==> config.mk <==
export PLATFORM = asap7
export DESIGN_NAME = cansec_aes_seq
export DESIGN_NICKNAME = d
export VERILOG_FILES = /design/src/rtl/cansec_aes_seq.sv
export SDC_FILE = /design/constraint.sdc
export NUM_CORES = 1
export LEC_CHECK = 0
export ABC_AREA = 1
export BUFFER_PORTS_ARGS = -buffer_cell BUFx2_ASAP7_75t_R
export CELL_PAD_IN_SITES_DETAIL_PLACEMENT = 0
export CELL_PAD_IN_SITES_GLOBAL_PLACEMENT = 1
export CORE_ASPECT_RATIO = 2
export CORE_MARGIN = 1
export CORE_UTILIZATION = 38
export CORNER = WC
export DETAILED_ROUTE_END_ITERATION = 12
export PLACE_DENSITY_LB_ADDON = 0.12
export SYNTH_ARGS = -nofsm -noshare
export SYNTH_HDL_FRONTEND = slang
export SYNTH_SLANG_ARGS = --single-unit
==> constraint.sdc <==
# times in ps, capacitances in fF
create_clock -name clk -period 400 [get_ports clk]
set_input_delay 80 -clock clk [delete_from_list [all_inputs] [get_ports clk]]
set_output_delay 80 -clock clk [all_outputs]
set_load 2 [all_outputs]
==> src/rtl/cansec_aes_seq.sv <==
// Sequencer for the CAN XL AES insertion stage: ciphertext pass, then tag pass, on an external AES-128 core.
// Optional AES-done watchdog is built only when `CANSEC_AES_TIMEOUT_EN` is defined.
module cansec_aes_seq #(
  parameter int TO_CYCLES = 255
) (
  input  logic         clk,
  input  logic         g_rst,
  input  logic         tx_sec,
  input  logic         sec_start,
  input  logic         tx_success,
  input  logic [127:0] pt_blk,
  input  logic [127:0] hdr_blk,
  input  logic [127:0] iv,
  output logic         aes_start,
  output logic [127:0] aes_in,
  input  logic [127:0] aes_out,
  input  logic         aes_done,
  output logic [127:0] dataout,
  output logic         done,
  output logic [127:0] dataout_combined,
  output logic         done_combined,
  output logic         sec_busy,
  output logic         sec_err
);

  typedef enum logic [2:0] {
    S_IDLE,
    S_ENC,
    S_WAIT_ENC,
    S_TAG,
    S_WAIT_TAG,
    S_HOLD
  } state_t;

  state_t       state;
  logic [127:0] hdr_r;

`ifdef CANSEC_AES_TIMEOUT_EN
  localparam logic [7:0] TO_LAST = 8'(TO_CYCLES - 1);
  logic [7:0] to_cnt;
`endif

  // aes_in is loaded on the edge that enters ENC/TAG so the core sees it together with aes_start;
  // the ciphertext therefore lives in dataout and needs no separate copy.
  always_ff @(posedge clk) begin
    if (g_rst) begin
      state            <= S_IDLE;
      hdr_r            <= '0;
      aes_start        <= 1'b0;
      aes_in           <= '0;
      dataout          <= '0;
      done             <= 1'b0;
      dataout_combined <= '0;
      done_combined    <= 1'b0;
      sec_busy         <= 1'b0;
      sec_err          <= 1'b0;
`ifdef CANSEC_AES_TIMEOUT_EN
      to_cnt           <= '0;
`endif
    end else begin
      aes_start <= 1'b0;
      done      <= 1'b0;
      sec_err   <= 1'b0;
`ifdef CANSEC_AES_TIMEOUT_EN
      if (state == S_WAIT_ENC || state == S_WAIT_TAG) begin
        to_cnt <= to_cnt + 8'd1;
      end else begin
        to_cnt <= '0;
      end
`endif
      if (tx_success) begin
        state            <= S_IDLE;
        hdr_r            <= '0;
        aes_in           <= '0;
        dataout          <= '0;
        dataout_combined <= '0;
        done_combined    <= 1'b0;
        sec_busy         <= 1'b0;
      end else begin
        case (state)
          S_IDLE: begin
            if (sec_start && tx_sec) begin
              hdr_r     <= hdr_blk;
              aes_in    <= pt_blk ^ iv;
              aes_start <= 1'b1;
              sec_busy  <= 1'b1;
              state     <= S_ENC;
            end
          end
          S_ENC: begin
            state <= S_WAIT_ENC;
          end
          S_WAIT_ENC: begin
            if (aes_done) begin
              dataout   <= aes_out;
              done      <= 1'b1;
              aes_in    <= aes_out ^ hdr_r;
              aes_start <= 1'b1;
              state     <= S_TAG;
            end
`ifdef CANSEC_AES_TIMEOUT_EN
            else if (to_cnt == TO_LAST) begin
              sec_err          <= 1'b1;
              state            <= S_IDLE;
              hdr_r            <= '0;
              aes_in           <= '0;
              dataout          <= '0;
              dataout_combined <= '0;
              done_combined    <= 1'b0;
              sec_busy         <= 1'b0;
            end
`endif
          end
          S_TAG: begin
            state <= S_WAIT_TAG;
          end
          S_WAIT_TAG: begin
            if (aes_done) begin
              dataout_combined <= aes_out;
              done_combined    <= 1'b1;
              sec_busy         <= 1'b0;
              state            <= S_HOLD;
            end
`ifdef CANSEC_AES_TIMEOUT_EN
            else if (to_cnt == TO_LAST) begin
              sec_err          <= 1'b1;
              state            <= S_IDLE;
              hdr_r            <= '0;
              aes_in           <= '0;
              dataout          <= '0;
              dataout_combined <= '0;
              done_combined    <= 1'b0;
              sec_busy         <= 1'b0;
            end
`endif
          end
          S_HOLD: begin
            state <= S_HOLD;
          end
          default: begin
            state <= S_IDLE;
          end
        endcase
      end
    end
  end

  ap_to_range: assert property (@(posedge clk) (TO_CYCLES >= 1) && (TO_CYCLES <= 255));
  ap_start_one: assert property (@(posedge clk) disable iff (g_rst) aes_start |=> !aes_start);
  ap_done_one: assert property (@(posedge clk) disable iff (g_rst) done |=> !done);

endmodule

==> impl_results.md, run 1 <==
* Status: finished with violations
* Failing checks: setup timing
* Avg Inst Size Synth at 0.137 µm²
* Worst-skew pair later-pin latency at between 100 and 150 ps
* Final setup vio count at 3
* Post-Syn Instances at 2946
* CP max stage delay at 102 ps
* H-tree Lvls at 1
* Ports at 907
* Vias at 29500
* Share of layout cells above drive strength 1 at a little over two fifths
* Area Overhead vs Synth at 29.6%
* Post-Route WL at 11900 µm
* Crit path capture: aes_in[76]$_SDFFE_PP0P_
* Nets at 4621
* # port buffers at around 900
* Critical path depth in cells at 9
* Most used cell, CP: NAND2x1
* Worst r2r dst: aes_in[76]$_SDFFE_PP0P_
* RSZ-0062 raised after global routing: yes
* Die area at 1210 µm²
* First-pass GRT wire length at roughly 17000 µm
* Vias/cell at about 6.6
* Fin util at 49.7%
* Commonest non-fill, non-tap cell in the layout: BUFx2
* Netlist cell types at 23
* Die Span X at 25.1 µm
* Clock Tree Root: BUFx16f
* Final Max Slew Viols at 0
* Setup TNS at -6.65 ps
* DRC at 0
* Netlist Area Pre-Place at around 400 µm²
* N_diodes at 0
* WP buf/inv at 3
* Critical path peak fanout at 6
* Vias in the first global route at 28400
* Initial Utilization at 38.3%
* Skew final at 12.4 ps
* Clock slew seen by the registers of the worst setup and hold paths at 25 ps
* Crit path required time at ~500 ps
* Critical path class: reg2reg
* Crit-path cells: BUFx3 > NAND2x1 > NOR2x2 > BUFx4 > BUFx6f > NAND2x1 > NAND2x1 > NAND2x1 > AOI21x1
* Sequential share of the synthesized area at approximately 37%
* RD Place Congestion at 0.588
* Arrival @ worst endpoint at roughly 510 ps
* Final setup margin at -4.97 ps
* Post-Syn Nets at between 3000 and 4000
* DP Wirelength at 9660 µm
* Endpoints failing hold at 0
* Synth Register Bits at 519
* Drt pass-1 iters at 4
* CP Launch Type: flip-flop
* Total GRT Usage at 11.5%
* Max Cap Viol at 0
* Reg2Reg Depth at 9
* R2r setup slk at -5 ps
* Core region area at 1060 µm²
* CTS tree: done
* # fillers at 5358
* Routed len/inst at 2.67 µm
* Power per cell area at 5540 nW/µm²
* Most frequent cells in the layout: BUFx2 (1192), NAND2x1 (520), DFFHQNx1 (519)
* Hold path cells at 3
* Post-route ant nets at 0
* Worst path slowest cell: DFFHQNx1
* Fmax at roughly 2500 MHz
* CP top delay family: buffers and inverters
* FP Rows at 170
* Largest net degree at the start of global routing at 36
* Slew HR at around two fifths
* Total CTS buffers at 27
* Initial drt markers at ~280
* Warnings from Yosys at 1
* Clk sinks at 519
* Worst-Margin Slew at 191 ps
* Critical path capture point type: flip-flop
* Final min period at 405 ps
* Final Cycle Share at 101%
* Clk buf depth at 3
* P_leak at 6710 nW
* GR Overflow Total at 0
* Worst min path class: in2reg
* Peak VDD IR at 3.30 mV
* Worst r2r src: state[2]$_SDFFE_PP0P_
* Die height at 48.2 µm
* Crit. Startpoint: state[2]$_SDFFE_PP0P_
-- layer usage --
| layer | GRT usage, % | wire [µm] | up-vias |
|---|---|---|---|
| M4 | 5.39 | 1360 | 331 |
| M3 | 23.0 | 5560 | 1662 |
| M6 | 0 | 0 | 0 |
| M2 | 25.7 | 4650 | 15900 |
| M5 | 2.16 | 357 | 8 |
| M7 | 0 | 0 | - |
| M1 | - | - | 11600 |
-- synthesized netlist by cell type --
cell	n	share of area (%)
BUFx2	122	2.2
XNOR2x2	128	5.1
AOI21x1	260	7.5
BUFx3	86	1.9
DFFHQNx1	519	37
BUFx4	3	0.076
NOR2x1	262	5.7
NAND2x2	1	0.036
AND4x1	1	0.025
NAND2x1	521	11
AND3x1	1	0.022
OAI21x1	1	0.029
OA21x2	129	3.3
NAND3x2	1	0.072
BUFx6f	1	0.036
INVx1	392	4.2
AND2x2	3	0.065
BUFx4f	1	0.029
TIELOx1	1	0.011
XOR2x2	128	5.1
AOI211x1	255	11
INVx2	1	0.014
NAND3x1	129	5.1
-- state kept, by name, summed over array words and instances, names as in the netlist --
| signal | cells |
|---|---|
| sec_busy | 1 |
| dataout_combined | 128 |
| hdr_r | 128 |
| aes_start | 1 |
| done_combined | 1 |
| state | 3 |
| aes_in | 128 |
| dataout | 128 |
| done | 1 |
-- worst register-to-register path, delay by kind of cell (launching register included) --
| family | cells | stage delay, ps |
|---|---|---|
| AOI/OAI and AO/OA | 1 | 16 |
| buffers and inverters | 3 | 139 |
| and+or+nand+nor | 5 | 136 |
| DFF | 1 | 102 |
-- metrics by stage --
| step | instances | cell area [µm²] | worst slack [ps] | hold WS, ps | total power (W) |
|---|---|---|---|---|---|
| final | 4462 | 525 | -4.97 | 8.35 | 0.00291 |
| after global routing | 4462 | 525 | -18.0 | 1.17 | 0.00298 |
| after CTS | 4451 | 520 | -9.56 | 0.496 | 0.00292 |
| after detailed placement | 4162 | 484 | -29.7 | 81.8 | 0.00174 |
| after global placement | 4162 | 484 | -16.9 | 79.2 | 0.00174 |
| after floorplan | 2946 | 405 | 0.158 | 77.1 | 0.00158 |
-- layout make-up --
cell class	instances	area (µm²)	area share (%)
multi-input cells	1820	220	41.8
flip-flops and latches	519	151	28.8
repair buffers	1341	110	20.9
inverters	393	17.2	3.29
clock buffers	42	16.3	3.11
well taps	340	9.91	1.89
clock inverters	6	0.758	0.144
tie cells	1	0.0437	0.00833
-- kinds of logic after synthesis --
family | synth area share (%)
other cells | 0.0108
buf+inv | 8.44
xor+xnor | 10.1
simple gates | 22.2
compound gates | 21.8
flops | 37.4
-- power by group --
part           internal, W  switching (W)  total, W
combinational     0.000238       0.000240  0.000483
clock             0.000730       0.000442   0.00117
sequential         0.00124      0.0000123   0.00125
-- repair_timing --
action,CTS,global route
setup endpoints to repair,155,414
endpoints found under the hold margin,330,0
resized for setup,30,78
setup buffers,5,8
cloned,0,3
pin swaps,0,2
hold buffers,237,0
-- worst min path at each step --
stage	from	endpoint	slack (ps)
2_1_floorplan	done_combined$_SDFFE_PP0P_	done_combined$_SDFFE_PP0P_	77
3_3_place_gp	done_combined$_SDFFE_PP0P_	done_combined$_SDFFE_PP0P_	79
3_5_place_dp	done_combined$_SDFFE_PP0P_	done_combined$_SDFFE_PP0P_	82
4_1_cts	aes_out[39]	dataout[39]$_SDFFE_PP0P_	0.5
5_1_grt	aes_out[39]	dataout_combined[39]$_SDFFE_PP0P_	1
6_report	aes_out[25]	dataout[25]$_SDFFE_PP0P_	8
(Power assumes the default switching activity.)
==> run 2, diff against run 1 <==
--- a/config.mk
+++ b/config.mk
@@ -8,2 +8,3 @@
 export ABC_AREA = 1
+export ABC_CLOCK_PERIOD_IN_PS = 400
 export BUFFER_PORTS_ARGS = -buffer_cell BUFx2_ASAP7_75t_R
@@ -16,2 +17,3 @@
 export DETAILED_ROUTE_END_ITERATION = 12
+export GPL_TIMING_DRIVEN = 0
 export PLACE_DENSITY_LB_ADDON = 0.12
==> constraint.sdc (replaced) <==
# times in ps, capacitances in fF
create_clock -name clk -period 400 [get_ports clk]
set_input_delay 100 -clock clk [delete_from_list [all_inputs] [get_ports clk]]
set_output_delay 100 -clock clk [all_outputs]
set_load 2 [all_outputs]
==> run 2 against run 1 <==
Effect of this change: the run still ends with setup timing unresolved; setup slack got worse by 15 ps; maximum frequency fell by 3.5%; hold slack improved by 4.6 ps; non-clock buffer count fell by 161; total power fell by 0.88%; clock power barely moved; sequential power barely moved; count of clock-buffer cells in the layout rose by 2; critical path type unchanged; largest cell class unchanged.
==> impl_results.md, run 2 (synthesis gave the netlist of run 1 again) <==
* Drt pass-1 iters at 5
* Final min period at 420 ps
* M3 WL at 6170 µm
* Clock share of power at 39.6%
* Fmax at 2380 MHz
* Final Cycle Share at 105%
* Clock slew seen by the registers of the worst setup and hold paths at 27 ps
* DP Wirelength at 10400 µm
* GR Overflow Total at 0
* Sw power at 0.000713 W
* Die Span X at 25.1 µm
* Final Max Slew Viols at 0
* Vias at 28800
* N_diodes at 0
* # fillers at approximately 5800
* Failing checks: setup timing
* Die height at 48.2 µm
* Power Total at 0.00288 W
* Worst r2r src: state[0]$_SDFFE_PP0P_
* FP Rows at 170
* Slew HR at 60.4%
* Post-Route WL at 13100 µm
* Reg2Reg Depth at 10
* Endpoints failing hold at 0
* Pint at roughly 0.0022 W
* Worst-skew pair later-pin latency at 122 ps
* Total CTS buffers at 28
* Worst hold slack at 13.0 ps
* Largest net degree at the start of global routing at 26
* Seq pwr share at 43.5%
* Vias in the first global route at roughly 27000
* CP Launch Type: flip-flop
* RD Place Congestion at 0.588
* Peak VDD IR at between 4 and 5 mV
* Nets at 4461
* DRC at 0
* RSZ-0062 raised after global routing: yes
* CTS tree: done
* First-pass GRT wire length at 18200 µm
* Skew final at 11.7 ps
* Clock Tree Root: BUFx16f
* Share of layout cells above drive strength 1 at a little over two fifths
* R2r setup slk at -20 ps
* Crit path capture: aes_in[52]$_SDFFE_PP0P_
* Initial drt markers at 356
* Worst-Margin Slew at between 100 and 150 ps
* Sw Share at between 20% and 30%
* Arrival @ worst endpoint at 510 ps
* Initial Utilization at 38.3%
* Critical path class: reg2reg
* Wire length on M2 at 4760 µm
* Critical path peak fanout at 8
* P_leak at 6870 nW
* Critical path capture point type: flip-flop
* Die area at approximately 1200 µm²
* Worst r2r dst: aes_in[52]$_SDFFE_PP0P_
* Final setup vio count at 321
* Max Cap Viol at 0
* Final setup margin at -19.7 ps
* Vias/cell at 6.70
* Commonest non-fill, non-tap cell in the layout: BUFx2
* Most frequent cells in the layout: BUFx2 (983), DFFHQNx1 (519), NAND2x1 (498)
* Crit path required time at 490 ps
* Clk sinks at 519
* Hold path cells at 2
* Worst min path class: in2reg
* Dpl ws at -114 ps
* Post-route ant nets at 0
* DR WL M4 at 1710 µm
* # port buffers at 905
* Status: finished with violations
* Clk buf depth at 3
* H-tree Lvls at 1
* Area Overhead vs Synth at 29.1%
* Routed len/inst at 3.05 µm
* Combinational share of power at 16.9%
* Ports at 907
* Total GRT Usage at 12.7%
* Crit. Startpoint: state[0]$_SDFFE_PP0P_
* Power per cell area at 5520 nW/µm²
* Core region area at about 1100 µm²
-- run 2: cell types whose count changed in the layout (fill, tap and decap cells not counted), sizes merged --
cell,delta
BUF,-159
CKINVDC,+2
-- run 2: cell type report --
| cell class | instances | area [µm²] | share of cell area (%) |
|---|---|---|---|
| plain buffers | 211 | 31.5 | 6.02 |
| clock buffers | 44 | 15.4 | 2.94 |
| clock inverters | 8 | 1.44 | 0.276 |
| inverters | 393 | 17.2 | 3.30 |
| multi-input cells | 1820 | 221 | 42.3 |
| flip-flops and latches | 519 | 151 | 28.9 |
| well taps | 340 | 9.91 | 1.90 |
| tie cells | 1 | 0.0437 | 0.00837 |
| repair buffers | 969 | 75.0 | 14.3 |
-- run 2: how the worst min path moves through the flow --
stage | start | endpoint | slack [ps]
2_1_floorplan | done_combined$_SDFFE_PP0P_ | done_combined$_SDFFE_PP0P_ | 77
3_3_place_gp | done_combined$_SDFFE_PP0P_ | done_combined$_SDFFE_PP0P_ | 80
3_5_place_dp | done_combined$_SDFFE_PP0P_ | done_combined$_SDFFE_PP0P_ | 82
4_1_cts | hdr_blk[109] | hdr_r[109]$_SDFFE_PP0P_ | 0.03
5_1_grt | hdr_blk[37] | hdr_r[37]$_SDFFE_PP0P_ | 3
6_report | hdr_blk[19] | hdr_r[19]$_SDFFE_PP0P_ | 13
-- run 2: through the flow --
stage | util [%] | area, µm² | instances | TNS [ps]
after floorplan | - | 405 | 2946 | 0
after detailed placement | 45.5 | 481 | 4191 | -43320
after global placement | 45.5 | 481 | 4191 | -41433
after CTS | 49.0 | 518 | 4295 | -1391
final | 49.5 | 523 | 4305 | -2612
after global routing | 49.5 | 523 | 4305 | -8691
-- run 2: repair_timing --
item	in CTS	in global routing
setup buffers	19	2
setup endpoints to repair	514	499
pin swaps	10	11
hold endpoints to repair	17	0
hold buffers	17	0
gates cloned	18	8
gates resized for setup	394	73
-- run 2: metal layers --
layer	GRT usage, %	vias up
M3	25.5	1557
M1	-	11300
M2	25.9	15700
M6	0	0
M4	7.66	331
M5	2.87	2
M7	0	-
-- run 2: power groups by stage --
stage	logic, W	registers, W	clock network, W
floorplan	0.000288	0.00129	0
global placement	0.000436	0.00130	0
detailed placement	0.000437	0.00130	0
CTS	0.000478	0.00125	0.00115
global route	0.000510	0.00125	0.00119
finish	0.000487	0.00125	0.00114
-- run 2: worst max-delay path, stage by stage (launching register included) --
cell and delay (ps):
DFFHQNx1 91, BUFx3 38, NAND2x2 19, NOR2x2 22, NAND2x2 19, BUFx6f 29
NAND2x2 36, BUFx12f 46, BUFx12f 37, NAND2x1 18, AOI21x1 18
==> run 3, diff against run 2 <==
- ABC_CLOCK_PERIOD_IN_PS: 400 -> 350
- clock period: 400 -> 350 ps (I/O delays scaled with it)
==> run 3 against run 2 <==
Effect of this change: the flow still finishes with violations (setup timing); first-iteration DRC count is 4.8% lower; die area did not move; setup slack worse by 51 ps; maximum frequency decreased by 0.30%; critical path depth is 1 lower; via count increased by 3.2%.
==> impl_results.md, run 3 (synthesis gave the netlist of run 1 again) <==
* Status: finished with violations
* Most used cell, CP: BUFx6f
* Post-route ant nets at 0
* P_leak at 7380 nW
* Clock Tree Root: BUFx16f
* Initial drt markers at 339
* Hold path cells at 3
* CP max stage delay at 103 ps
* Final Max Slew Viols at 0
* Dpl ws at -149 ps
* Worst min path class: in2reg
* R2r setup slk at -71 ps
* Max Cap Viol at 0
* FP Rows at 170
* Crit path required time at 445 ps
* Clk sinks at 519
* RD Place Congestion at a little under 0.6
* Crit. Startpoint: state[0]$_SDFFE_PP0P_
* Final setup margin at -70.9 ps
* Critical path peak fanout at 6
* Die height at 48.2 µm
* Worst r2r src: state[0]$_SDFFE_PP0P_
* CP Launch Type: flip-flop
* H-tree Lvls at 1
* Nets at ~4700
* Cell total after placement at between 4000 and 5000
* Endpoints failing hold at 0
* # fillers at 5735
* Slew HR at 40.6%
* Power Total at approximately 0.0033 W
* Area of the multi-input gates at 222 µm²
* DR WL M4 at 1540 µm
* Register area at 151 µm²
* Critical path capture point type: flip-flop
* DP Wirelength at ~10000 µm
* N_diodes at 0
* Ports at 907
* # port buffers at 905
* CP top delay family: buffers and inverters
* Worst-Margin Slew at 190 ps
* Vias in the first global route at 28500
* GR Overflow Total at 0
* Peak VDD IR at between 4 and 5 mV
* Final min period at between 400 and 500 ps
* Worst path slowest cell: DFFHQNx1
* Die Span X at 25.1 µm
* Drt pass-1 iters at 4
* Worst r2r dst: dataout_combined[88]$_SDFFE_PP0P_
* Area Overhead vs Synth at 34.8%
* Post-Route WL at 12900 µm
* Skew final at between 10 and 15 ps
* Crit-path cells: NAND2x2 > BUFx6f > NOR2x2 > NAND2x2 > BUFx6f > BUFx12f > BUFx6f > NOR2x2 > AOI211x1
* Final setup vio count at 656
* Clk buf depth at 3
* Largest net degree at the start of global routing at 27
* Non-filler cells, final at ~4500
* WHS Endpoint: dataout_combined[65]$_SDFFE_PP0P_
* Most frequent cells in the layout: BUFx2 (1187), DFFHQNx1 (519), NAND2x1 (497)
* CTS tree: done
* Hold Path Origin: aes_out[65]
* Die area at 1210 µm²
* Clock slew seen by the registers of the worst setup and hold paths at about 26 ps
* Worst-skew pair later-pin latency at 122 ps
* Commonest non-fill, non-tap cell in the layout: BUFx2
* Fmax at 2380 MHz
* Total GRT Usage at 12.4%
* Power per cell area at between 6000 and 7000 nW/µm²
* Share of layout cells above drive strength 1 at 45.1%
* Critical path class: reg2reg
* Vias at 29800
* Reg2Reg Depth at 9
* Total CTS buffers at 28
* RSZ-0062 raised after global routing: yes
* Initial Utilization at 38.3%
* M3 WL at 5990 µm
* Wire length on M2 at roughly 5000 µm
* Final Cycle Share at 120%
* WP buf/inv at 4
* Failing checks: setup timing
* Vias/cell at 6.58
* First-pass GRT wire length at 18200 µm
* Arrival @ worst endpoint at 516 ps
* Routed len/inst at 2.84 µm
* DRC at 0
* Core region area at 1060 µm²
==> run 3: cell types whose count changed in the layout (fill, tap and decap cells not counted), moves of 16 or more <==
cell	before	now
BUFx6f	52	68
BUFx4f	41	22
BUFx12f	74	104
NOR2x2	2	20
NOR2x1	260	242
BUFx2	983	1187
==> run 3: routing by layer <==
layer | GRT usage [%] | part of all wire, % | vias to the layer above
M4 | 6.74 | 12 | 314
M5 | 2.33 | 3.0 | 0
M7 | 0 | 0 | -
M1 | - | - | 11700
M3 | 24.7 | 47 | 1565
M6 | 0 | 0 | 0
M2 | 26.9 | 38 | 16200
==> run 3: cell type report <==
type | instances | share of cell area [%]
multi-input cells | 1820 | 40.7
well taps | 340 | 1.82
clock inverters | 9 | 0.264
inverters | 393 | 3.15
flip-flops and latches | 519 | 27.7
clock buffers | 42 | 2.83
repair buffers | 1190 | 17.0
plain buffers | 212 | 6.56
tie cells | 1 | 0.00801
==> run 3: through the flow <==
step                instance area, µm²  hold WS, ps  setup TNS [ps]  util, %
floorplan                          410         76.3          -14873        -
global placement                   485         78.8          -62369     46.0
detailed placement                 485         79.2          -63318     46.0
CTS                                540       0.0938          -27636     51.1
global route                       546         1.48          -40282     51.7
finish                             546         7.92          -27253     51.7
==> run 3: power by group <==
group	total [W]	internal, W	switching (W)
Combinational	0.000587	0.000295	0.000287
Sequential	0.00143	0.00142	0.0000139
Clock	0.00132	0.000795	0.000528
==> run 3: how the worst max path moves through the flow <==
stage	endpoint	slack, ps	cells past startpoint
2_1_floorplan	aes_in[48]$_SDFFE_PP0P_	-39	7
3_3_place_gp	aes_in[10]$_SDFFE_PP0P_	-147	8
3_5_place_dp	aes_in[11]$_SDFFE_PP0P_	-149	8
4_1_cts	dataout[67]$_SDFFE_PP0P_	-58	9
5_1_grt	dataout_combined[74]$_SDFFE_PP0P_	-85	9
6_report	dataout_combined[88]$_SDFFE_PP0P_	-71	9
==> run 3: worst min-delay path, delay by kind of cell <==
kind	cells	cell delay [ps]
AO/OA/AOI/OAI	1	15
AND/OR/NAND/NOR	1	19
buffers and inverters	1	29
==> run 3: timing repair <==
action	CTS	global route
hold buffers	215	0
gates cloned	20	8
setup buffers	30	13
pin swaps	9	8
resized for setup	353	77
endpoints found under the setup margin	902	904
endpoints found under the hold margin	273	0
